### src/rtl/fifo_pkt_framer_pkg.sv
// ---------------------------------------------------------------------------
// fifo_pkt_framer_pkg
// Shared types and default constants for the FIFO packet framer and anything
// that needs to agree with it (scoreboards, coverage, integration wrappers).
//   pkt_state_e    : framer FSM states
//   DEF_FIFO_WIDTH : default data width of the attached FIFO
//   DEF_PKT_LEN    : default payload words per packet
//   DEF_HDR_TAG    : default upper byte of every header word
// ---------------------------------------------------------------------------
package fifo_pkt_framer_pkg;

    typedef enum logic [1:0] {
        IDLE,
        HDR,
        PAYLOAD,
        CSUM
    } pkt_state_e;

    localparam int unsigned DEF_FIFO_WIDTH = 16;
    localparam int unsigned DEF_PKT_LEN    = 4;
    localparam logic [7:0]  DEF_HDR_TAG    = 8'hA5;

endpackage

### src/rtl/fifo_pkt_framer.sv
// ---------------------------------------------------------------------------
// fifo_pkt_framer
// Read-side consumer of a synchronous FIFO. Drains FIFO words and frames them
// into fixed-length packets for a valid/ready sink:
//   header {HDR_TAG, seq}, PKT_LEN payload words, XOR checksum (out_last=1).
// A single FIFO read is outstanding at a time, the FIFO is never read while
// empty and no word is dropped or reordered under backpressure.
//
// Ports
//   clk           : clock, rising edge
//   rst_n         : asynchronous active-low reset
//   fifo_empty    : FIFO empty flag
//   fifo_data_out : FIFO read data, valid the cycle after fifo_rd_en
//   fifo_rd_en    : FIFO read request (combinational)
//   out_data      : framed output word
//   out_valid     : out_data valid
//   out_last      : marks the checksum word
//   out_ready     : sink accepts when out_valid && out_ready at a rising edge
// ---------------------------------------------------------------------------
module fifo_pkt_framer
    import fifo_pkt_framer_pkg::*;
#(
    parameter int unsigned FIFO_WIDTH = DEF_FIFO_WIDTH,
    parameter int unsigned PKT_LEN    = DEF_PKT_LEN,
    parameter logic [7:0]  HDR_TAG    = DEF_HDR_TAG
) (
    input  logic                  clk,
    input  logic                  rst_n,
    input  logic                  fifo_empty,
    input  logic [FIFO_WIDTH-1:0] fifo_data_out,
    output logic                  fifo_rd_en,
    output logic [FIFO_WIDTH-1:0] out_data,
    output logic                  out_valid,
    output logic                  out_last,
    input  logic                  out_ready
);

    localparam int unsigned    CW       = $clog2(PKT_LEN + 1);
    localparam logic [CW-1:0]  LAST_IDX = CW'(PKT_LEN - 1);
    localparam logic [CW-1:0]  REQ_MAX  = CW'(PKT_LEN);
    localparam logic [CW-1:0]  CNT_ONE  = CW'(1);

    pkt_state_e            state;
    logic [7:0]            seq;
    logic [FIFO_WIDTH-1:0] csum;
    logic [FIFO_WIDTH-1:0] buf_data;
    logic                  buf_v;
    logic                  pend;
    logic [CW-1:0]         word_cnt;
    logic [CW-1:0]         words_req;
    logic [FIFO_WIDTH-1:0] hdr_word;
    logic                  handshake;

    assign hdr_word  = FIFO_WIDTH'({HDR_TAG, seq});
    assign handshake = out_valid && out_ready;

    // One read in flight at most: blocked while a read is pending, while the
    // buffered word is still unsent, and once the packet's quota is requested.
    assign fifo_rd_en = (state == PAYLOAD) && !fifo_empty && !pend && !buf_v
                        && (words_req < REQ_MAX);

    // Outputs are registered: each transition loads the value the next state
    // presents, so out_data/out_valid/out_last match the state's definition.
    always_ff @(posedge clk or negedge rst_n) begin
        if (!rst_n) begin
            state     <= IDLE;
            seq       <= '0;
            csum      <= '0;
            buf_data  <= '0;
            buf_v     <= 1'b0;
            pend      <= 1'b0;
            word_cnt  <= '0;
            words_req <= '0;
            out_data  <= '0;
            out_valid <= 1'b0;
            out_last  <= 1'b0;
        end else begin
            pend <= fifo_rd_en;
            if (fifo_rd_en) begin
                words_req <= words_req + CNT_ONE;
            end

            case (state)
                IDLE: begin
                    if (!fifo_empty) begin
                        state     <= HDR;
                        out_data  <= hdr_word;
                        out_valid <= 1'b1;
                        out_last  <= 1'b0;
                    end
                end

                HDR: begin
                    if (handshake) begin
                        seq       <= seq + 8'd1;
                        csum      <= '0;
                        word_cnt  <= '0;
                        words_req <= '0;
                        out_valid <= 1'b0;
                        state     <= PAYLOAD;
                    end
                end

                PAYLOAD: begin
                    // pend implies !buf_v, so capture and acceptance never
                    // coincide.
                    if (pend) begin
                        buf_data  <= fifo_data_out;
                        buf_v     <= 1'b1;
                        out_data  <= fifo_data_out;
                        out_valid <= 1'b1;
                    end
                    if (handshake) begin
                        csum     <= csum ^ buf_data;
                        buf_v    <= 1'b0;
                        word_cnt <= word_cnt + CNT_ONE;
                        if (word_cnt == LAST_IDX) begin
                            state     <= CSUM;
                            out_data  <= csum ^ buf_data;
                            out_valid <= 1'b1;
                            out_last  <= 1'b1;
                        end else begin
                            out_valid <= 1'b0;
                        end
                    end
                end

                CSUM: begin
                    if (handshake) begin
                        state     <= IDLE;
                        out_valid <= 1'b0;
                        out_last  <= 1'b0;
                    end
                end

                default: begin
                    state     <= IDLE;
                    out_valid <= 1'b0;
                    out_last  <= 1'b0;
                end
            endcase
        end
    end

endmodule

### config.mk
export PLATFORM = asap7
export DESIGN_NAME = fifo_pkt_framer
export DESIGN_NICKNAME = d
export VERILOG_FILES = /design/src/rtl/fifo_pkt_framer_pkg.sv /design/src/rtl/fifo_pkt_framer.sv
export SDC_FILE = /design/constraint.sdc
export NUM_CORES = 1
export LEC_CHECK = 0
export ABC_AREA = 1
export BUFFER_PORTS_ARGS = -buffer_cell BUFx2_ASAP7_75t_R
export CAP_MARGIN = 20
export CORE_ASPECT_RATIO = 2
export CORE_MARGIN = 3
export CORE_UTILIZATION = 40
export CORNER = TC
export CTS_BUF_LIST = BUFx16f_ASAP7_75t_R
export DETAILED_ROUTE_END_ITERATION = 8
export GPL_TIMING_DRIVEN = 1
export SYNTH_ARGS = -nofsm -noshare
export SYNTH_HDL_FRONTEND = slang
export SYNTH_SLANG_ARGS = --single-unit
### constraint.sdc
# times in ps, capacitances in fF
create_clock -name clk -period 275 [get_ports clk]
set_input_delay 27.5 -clock clk [delete_from_list [all_inputs] [get_ports clk]]
set_output_delay 27.5 -clock clk [all_outputs]
set_load 3 [all_outputs]
== Word level (Yosys, flattened, before mapping) ==
Cells that the tools add are included.
Widths: inputs -> output; s select.
Storage, ports and cells
  register bits after elaboration: 68
  bits in latches: 0
  bits in writable memories: 0
  memory bits (read-only): 0
  bits of input ports: 20
  output and inout port bits: 19
  word-level logic and storage cells: 80
  memories: 0
Cells by class
  add/sub/neg operators: 3
  $mul: 0
  divide/modulo/power cells: 0
  order comparisons: 1
  equality and inequality tests: 11
  shift operators: 0
  muxes and demuxes: 31
  bitwise operators: 1
  reduce and logical (&&, ||, !) cells: 22
Operators by type and width (count)
  $mux 16: 6
  $pmux 16 s2: 2
  $xor 16x16->16: 1
  $mux 3: 5
  $mux 2: 5
  $reduce_and 5->1: 2
  $mux 1: 9
  $add 8x1->8 const B: 1
  $ne 2x2->1 const B: 4
  $pmux 2 s4: 1
  $reduce_and 2->1: 4
  $add 3x1->3 const B: 2
  $pmux 1 s3: 2
  $pmux 3 s2: 1
  $reduce_and 3->1: 2
  $reduce_bool 2->1: 3
  $logic_and 1x1->1: 5
  $eq 2x2->1 const B: 2
  $ne 2x1->1 const B: 2
  $eq 3x2->1 const B: 1
  $logic_not 1->1: 3
  $lt 3x3->1 const B: 1
  $ne 3x3->1 const B: 1
  $reduce_bool 3->1: 1
  3 further kinds: 3

== Depth between registers and ports, before layout ==
Gate-level depths: netlist (run 1).
  depth in word-level cells: 8
  gate-level depth with buffers: 9
  depth with buffers taken out: 8

== Worst setup path before layout (run 1) ==
Ideal clock, no wire load.
  path type: register -> register
  start: register word_cnt[0]
  end: register out_data[12]
  library setup time: 20.5 ps
  arrival time: 236.6 ps
  path slack: 17.9 ps
  stages on the path, launching flop included: 9
  buffers on the path: 1
  period minus slack after synthesis: 257.1 ps
  path through: DFFASRHQNx1 -> NOR2x2 -> NAND2x2 -> NOR2x2 -> INVx5 -> NAND2x2 -> BUFx6f -> AO21x1 -> NAND2x2
On the way
  cells in the longest elaborated chain, start to end: 4
RTL lines
  start: declaration: RTL line fifo_pkt_framer.sv:49  | logic [CW-1:0] word_cnt;
  start signal: assignment: RTL line fifo_pkt_framer.sv:116  | word_cnt <= word_cnt + CNT_ONE;
  $eq 3x2->1: RTL line fifo_pkt_framer.sv:117  | if (word_cnt == LAST_IDX) begin
  $mux 16: RTL line fifo_pkt_framer.sv:117
  $mux 16: RTL line fifo_pkt_framer.sv:113  | if (handshake) begin
  $pmux 16 s2: RTL line fifo_pkt_framer.sv:83  | case (state)
  end signal: assignment: RTL line fifo_pkt_framer.sv:87  | out_data <= hdr_word;
  end signal: assignment: RTL line fifo_pkt_framer.sv:110  | out_data <= fifo_data_out;
  end signal: assignment: RTL line fifo_pkt_framer.sv:119  | out_data <= csum ^ buf_data;
  end: declaration: RTL line fifo_pkt_framer.sv:32  | output logic [FIFO_WIDTH-1:0] out_data,
Every way passes these cells.
A chain may end at the register's enable or synchronous reset.

== Final worst setup path (run 1) ==
  start: register state[0]
  end: output fifo_rd_en
On the way
  cells in the longest elaborated chain, start to end: 5
RTL lines
  start: declaration: RTL line fifo_pkt_framer.sv:43  | pkt_state_e state;
  start signal: assignment: RTL line fifo_pkt_framer.sv:66  | state <= IDLE;
  start signal: assignment: RTL line fifo_pkt_framer.sv:86  | state <= HDR;
  start signal: assignment: RTL line fifo_pkt_framer.sv:100  | state <= PAYLOAD;
  $eq 2x2->1: RTL line fifo_pkt_framer.sv:59  | assign fifo_rd_en = (state == PAYLOAD) && !fifo_empty && !pend && !buf_v
  $logic_and 1x1->1 (3 in series): RTL line fifo_pkt_framer.sv:59
  $logic_and 1x1->1: RTL line fifo_pkt_framer.sv:60  | && (words_req < REQ_MAX);
  end: declaration: RTL line fifo_pkt_framer.sv:31  | output logic fifo_rd_en,
Every way passes these cells.

==> results of run 1 <==
final timing paths:
check | from | end | slack, ps
max in group asynchronous | rst_n | csum[15]$_DFFE_PN0P_ | 161
min in group asynchronous | rst_n | csum[12]$_DFFE_PN0P_ | 16
hold reg to reg | out_data[15]$_DFFE_PN0P_ | out_data[15]$_DFFE_PN0P_ | 62
hold / removal | fifo_data_out[5] | buf_data[5]$_DFFE_PN0P_ | 4
setup / recovery | state[0]$_DFFE_PN0P_ | fifo_rd_en | 12
setup reg to reg | state[0]$_DFFE_PN0P_ | buf_data[8]$_DFFE_PN0P_ | 14
final cells by class:
class,count,share of cell area (%)
tie,68,4.23
sequential,68,36.6
inverter,53,3.52
clock inverter,7,0.891
multi-input combinational,241,37.8
tap,122,5.06
timing repair buffer,64,7.81
clock buffer,9,4.10
repair_timing:
item	CTS	global route
resized for setup	1	0
setup buffers	1	2
setup endpoints to repair	1	3
hold endpoints to repair	0	1
pin swaps	1	1
hold buffers	0	1
logic make-up after synthesis:
kind of cell	Yosys count	synth area share, %
AND/OR/NAND/NOR	107	18.4
XOR/XNOR	22	6.26
buffers and inverters	73	7.40
AO/OA/AOI/OAI	112	22.3
other	1	0.0773
flip-flops	68	45.6
metal layers:
layer / global-route usage (%) / share of wire (%) / up-vias
M2: 9.01 / 35 / 2103
M5: 1.94 / 4.8 / 0
M1: - / - / 1428
M7: 0 / 0 / -
M6: 0 / 0 / 0
M4: 1.32 / 6.1 / 35
M3: 10.2 / 54 / 158
per-stage QoR:
step	worst slack, ps	area [um2]
2_1_floorplan	17.9	59.5
3_3_place_gp	7.92	66.4
3_5_place_dp	5.36	66.4
4_1_cts	1.83	70.0
5_1_grt	0.864	70.4
6_report	11.8	70.4
sequential cells by signal (all words and copies together) (netlist names):
register and flops:
word_cnt 3, seq 8, pend 1, out_last 1, out_valid 1, buf_v 1, out_data 16, buf_data 16
words_req 3, csum 16, state 2
power by group:
| part | switching [uW] | internal [uW] | total, uW | leakage [uW] |
|---|---|---|---|---|
| clock network | 144 | 237 | 381 | 0.00535 |
| registers | 97.4 | 431 | 528 | 0.0113 |
| logic | 452 | 345 | 797 | 0.0321 |
cell usage in the layout, fill, tap and decap left out, drive strengths merged:
cell type / synthesis / routed
AND2: 12 / 12
AND3: 5 / 5
AND4: 1 / 1
AO21: 35 / 35
AO221: 1 / 1
AO32: 17 / 17
AOI21: 21 / 21
AOI211: 9 / 9
AOI22: 4 / 4
BUF: 20 / 73
DFFASRHQN: 68 / 68
INV: 53 / 60
NAND2: 30 / 30
NAND3: 3 / 3
NOR2: 52 / 52
NOR3: 4 / 4
OA21: 8 / 8
OAI21: 17 / 17
TIEHI: 1 / 68
XNOR2: 1 / 1
XOR2: 21 / 21
worst reg2reg max path, stage delays in order, from the launching register on:
cell         delay (ps)
DFFASRHQNx1          68
BUFx6f               33
NAND2x1              27
NOR2x1               29
BUFx6f               34
NOR2x1               31
AO21x1               18
==> flow_summary_export.csv, run 1 <==
group,metric,value,unit
run_status,status,"finished clean",
timing,slew_viol_final,0,
synth,async_flop_share,100,%
setup_path,crit_path_end_kind,"output pin",
route,via_per_inst,5.89,
route,post_drt_wl_per_cell,1.95,um
grt,grt_pass1_vias,3607,
timing,worstMarginPinSlew,147,ps
layout,instances_no_fill,632,
setup_path,critPathBufInv,2,
synth,synth_cell_types,30,
timing,finalSetupViolCount,0,
setup_path,r2r_cells,6,
cts,clockBufferDepth,2,
route,totalWireLength,1230,um
power,peakVddDrop,6.12,mV
synth,synth-seq-cells,68,
layout,nFillCells,743,
cts,cts_root_buf,"BUFx16f",
cts,htreeDepth,3,
place,io_buffers,38,
timing,rsz0062_at_grt,"no",
route,wl_m4,75,um
route,antenna_left,0,
synth,yosysWarningCount,1,
place,dpl.cell_count,612,
run,maxCapViolations,0,
grt,track_usage,4.65,%
cts,cts.clk_slew.worst_paths,11,ps
floorplanning,start_util,41.0,%
route,drt_iter0_drc,87,
timing,slew_headroom,54.1,%
synth,synth_most_common_cell,"DFFASRHQNx1",
place,gp_congestion,0.517,
cts,cts-buffers-inserted,9,
synth,yosysSeqAreaShare,45.6,%
layout,multi_input_comb_area,26.6,um2
synth,yosys-top-cells-count,"DFFASRHQNx1, NOR2x1, INVx1",
floorplanning,die_h,22.8,um
power,p_total,1710,uW
timing,min_period,263,ps
synth,postSynthCellCount,383,
timing,min_period_over_period,95.7,%
setup_path,arrival,236,ps
floorplanning,row_count,61,
cts,cts_tree,"done",
layout,diodes,0,
setup_path,start_kind,"flop",
timing,finalSetupTns,0,ps
layout,register_area,25.8,um2
setup_path,critPathMaxStageDelay,66,ps
synth,yosys-top-cells-area,"DFFASRHQNx1, NOR2x1, XOR2x2, AO21x1, AOI21x1",
grt,grt_max_degree,29,
timing,clock_skew,4.16,ps
place,place_hpwl,940,um
layout,final_net_count,525,
layout,drive_gt1_share,27.1,%
layout,postLayoutCoreUtil,51.0,%
route,drtPass1Iterations,3,
setup_path,cp_slowest_cell,"DFFASRHQNx1",
hold_path,hp-class,"in -> reg",
timing,finalHoldViolations,0,
floorplanning,die_w,14.4,um
setup_path,path_depth,4,
setup_path,cp_max_fo,5,
timing,fmax,3800,MHz
floorplanning,core_area,138,um2
synth,syn_avg_cell_area,0.148,um2
cts,clock_latency,48,ps
route,vias,3724,
synth,synth-main-ff-cell,"DFFASRHQNx1",
setup_path,crit_required,248,ps
power,p_leak,0.0487,uW
layout,area_growth,24.4,%
synth,syn_area,56.6,um2
hold_path,hold_depth,2,
floorplanning,io_pins,39,
route,wl_m3,667,um
setup_path,path_class,"reg -> out",
route,wl_m2,428,um
grt,grt_pass1_wl,1970,um
cts,cts.sinks,68,
synth,yosysTopAreaCell,"DFFASRHQNx1",
timing,whs,4.06,ps
route,drc,0,
power,power.density,24200,mW/mm2
setup_path,crit_family,"simple AND/OR/NAND/NOR gates",
synth,synth_top_area_share,45.6,%
grt,overflow,0,
floorplanning,fp.dieArea,329,um2
setup_path,path_cells,"INVx1 -> NOR2x2 -> AND4x2 -> BUFx2",
No activity file was read; power rests on OpenSTA's default activity.
==> inputs of run 2 (changes only) <==
--- a/config.mk
+++ b/config.mk
@@ -12,7 +12,7 @@
 export CORE_MARGIN = 3
 export CORE_UTILIZATION = 40
 export CORNER = TC
-export CTS_BUF_LIST = BUFx16f_ASAP7_75t_R
+export CTS_BUF_LIST = BUFx2_ASAP7_75t_R BUFx4_ASAP7_75t_R BUFx8_ASAP7_75t_R
 export DETAILED_ROUTE_END_ITERATION = 8
 export GPL_TIMING_DRIVEN = 1
 export SYNTH_ARGS = -nofsm -noshare
==> run 2 against run 1 <==
- clock power shrank 50%
- worst setup slack lost 0.21 ps
- wire length grew 2.8%
- die area is the same
- fmax is essentially flat
- sequential power shrank 0.8%
- clock skew grew 0.060 ps
- register-to-register slack lost 2 ps
- critical path depth grew 2
- utilization grew 0.89 points
- first-iteration DRC count grew 11%
- hold slack gained 6.5 ps
- largest cell class unchanged
==> flow_summary_export.csv, run 2 (synthesis gave the netlist of run 1 again) <==
group,metric,value,unit
timing,finalHoldViolations,0,
cts,cts_tree,"done",
floorplanning,row_count,61,
setup_path,path_class,"reg -> reg",
layout,largestRegisters,"buf_data (16), csum (16), out_data (16)",
layout,area_growth,26.6,%
hold_path,hp-class,"in -> reg",
setup_path,timing.rr.start,"state[0]$_DFFE_PN0P_",
setup_path,reg2reg_to,"out_valid$_DFFE_PN0P_",
timing,fmax,3800,MHz
run_status,status,"finished clean",
floorplanning,start_util,41.0,%
power,switchingPower,677,uW
setup_path,crit_family,"flip-flops",
power,seq_power_share,34.0,%
timing,min_period,263,ps
setup_path,cp-startpoint,"state[0]$_DFFE_PN0P_",
setup_path,critPathMaxStageDelay,75,ps
layout,fin_area,71.6,um2
layout,layout_commonest_cell,"BUFx2",
route,wl_m4,73,um
grt,grtUsagem4,1.28,%
grt,overflow,0,
setup_path,cp_max_fo,15,
hold_path,hp-start,"out_ready",
grt,grt_pass1_vias,3822,
floorplanning,die_h,22.8,um
grt,track_usage,4.72,%
cts,cts_root_buf,"BUFx4",
layout,drive_gt1_share,32.7,%
layout,multi_input_comb_area,26.6,um2
power,clockPowerShare,12.4,%
setup_path,critPathBufInv,2,
layout,diodes,0,
setup_path,timing.reg2reg.setup_slack,12,ps
setup_path,cpMostUsedCell,"NAND2x1",
timing,clock_skew,4.22,ps
timing,min_period_over_period,95.8,%
floorplanning,core_area,138,um2
place,gp_congestion,0.517,
setup_path,r2r_cells,6,
timing,worstMarginPinSlew,124,ps
power,internal-power,865,uW
setup_path,crit_required,321,ps
layout,nFillCells,772,
grt,m3_usage,10.4,%
power,pwr-share-comb,53.6,%
route,drtPass1Iterations,3,
power,peakVddDrop,4.71,mV
route,vias,3948,
timing,slew_headroom,61.2,%
setup_path,crit_path_end_kind,"flop",
place,place_hpwl,940,um
layout,final_net_count,566,
cts,htreeDepth,3,
power,power_switching_share,43.9,%
layout,postLayoutCoreUtil,51.9,%
grt,busiest_layer,"M3",
place,dpl-instance-area,66.4,um2
cts,clockBufferDepth,2,
grt,grtUsagem2,9.16,%
route,wl_m3,696,um
cts,clock_latency,64,ps
cts,cts.sinks,68,
power,p_leak,0.0487,uW
route,wl_m2,438,um
route,drc,0,
setup_path,arrival,309,ps
layout,final_cell_mix,"BUFx2, DFFASRHQNx1, TIEHIx1",
run,maxCapViolations,0,
grt,grt_pass1_wl,2010,um
grt,grt_max_degree,29,
route,antenna_left,0,
power,power.density,21500,mW/mm2
hold_path,holdPathEnd,"state[0]$_DFFE_PN0P_",
cts,cts.clk_slew.worst_paths,24,ps
route,drt_iter0_drc,97,
route,totalWireLength,1270,um
timing,finalSetupViolCount,0,
power,p_total,1540,uW
setup_path,start_kind,"flop",
timing,slew_viol_final,0,
floorplanning,io_pins,39,
setup_path,path_cells,"BUFx6f -> NAND2x1 -> NOR2x1 -> BUFx4f -> AO221x1 -> NAND2x1",
floorplanning,fp.dieArea,329,um2
floorplanning,die_w,14.4,um
cts,cts-buffers-inserted,9,
route,via_per_inst,5.87,
route,post_drt_wl_per_cell,1.88,um
setup_path,cp_slowest_cell,"DFFASRHQNx1",
place,io_buffers,38,
layout,register_area,25.8,um2
hold_path,hold_depth,3,
## run 2: power groups by stage
stage	sequential, uW	clock, uW	combinational [uW]
after floorplan	524	0	648
after global placement	532	0	794
after detailed placement	535	0	798
after CTS	526	194	819
after global routing	532	205	873
final	524	191	827
## run 2: final cells by class
type	instances	share of cell area, %
Clock buffer	9	1.28
Clock inverter	7	0.876
Inverter	53	3.48
Multi-Input combinational cell	241	37.1
Sequential cell	68	36.0
Tap cell	122	4.97
Tie cell	68	4.15
Timing Repair Buffer	105	12.1
## run 2: per-layer routing
layer,share of wire [%],vias to the layer above
M1,-,1510
M3,55,150
M4,5.8,36
M6,0,0
M7,0,-
M5,4.4,0
M2,35,2252
## run 2: timing repair
item / in CTS / in global routing
pin swaps: 1 / 2
hold endpoints to repair: 44 / 2
setup buffers: 3 / 7
resized for setup: 2 / 1
endpoints found under the setup margin: 1 / 8
gates cloned: 0 / 0
hold buffers: 33 / 2
## run 2: metrics by stage
step	hold slack (ps)	std cells	setup TNS [ps]	setup WS [ps]
finish	10.6	673	0	11.6
global route	4.88	673	-0.152	-0.152
CTS	0.627	664	0	2.29
detailed placement	54.4	612	0	5.36
global placement	54.3	612	0	7.92
floorplan	6.34	450	0	17.9
## run 2: worst min-delay path, stage by stage
cell    delay [ps]
BUFx2           18
AO21x1          21
AO32x1          23
## run 2: worst max path at each step
stage,end,cells after the start,slack [ps]
2_1_floorplan,out_data[12]$_DFFE_PN0P_,8,18
3_3_place_gp,out_data[12]$_DFFE_PN0P_,7,8
5_1_grt,fifo_rd_en,4,-0.2
4_1_cts,out_data[11]$_DFFE_PN0P_,7,2
6_report,out_valid$_DFFE_PN0P_,6,12
3_5_place_dp,out_data[11]$_DFFE_PN0P_,7,5
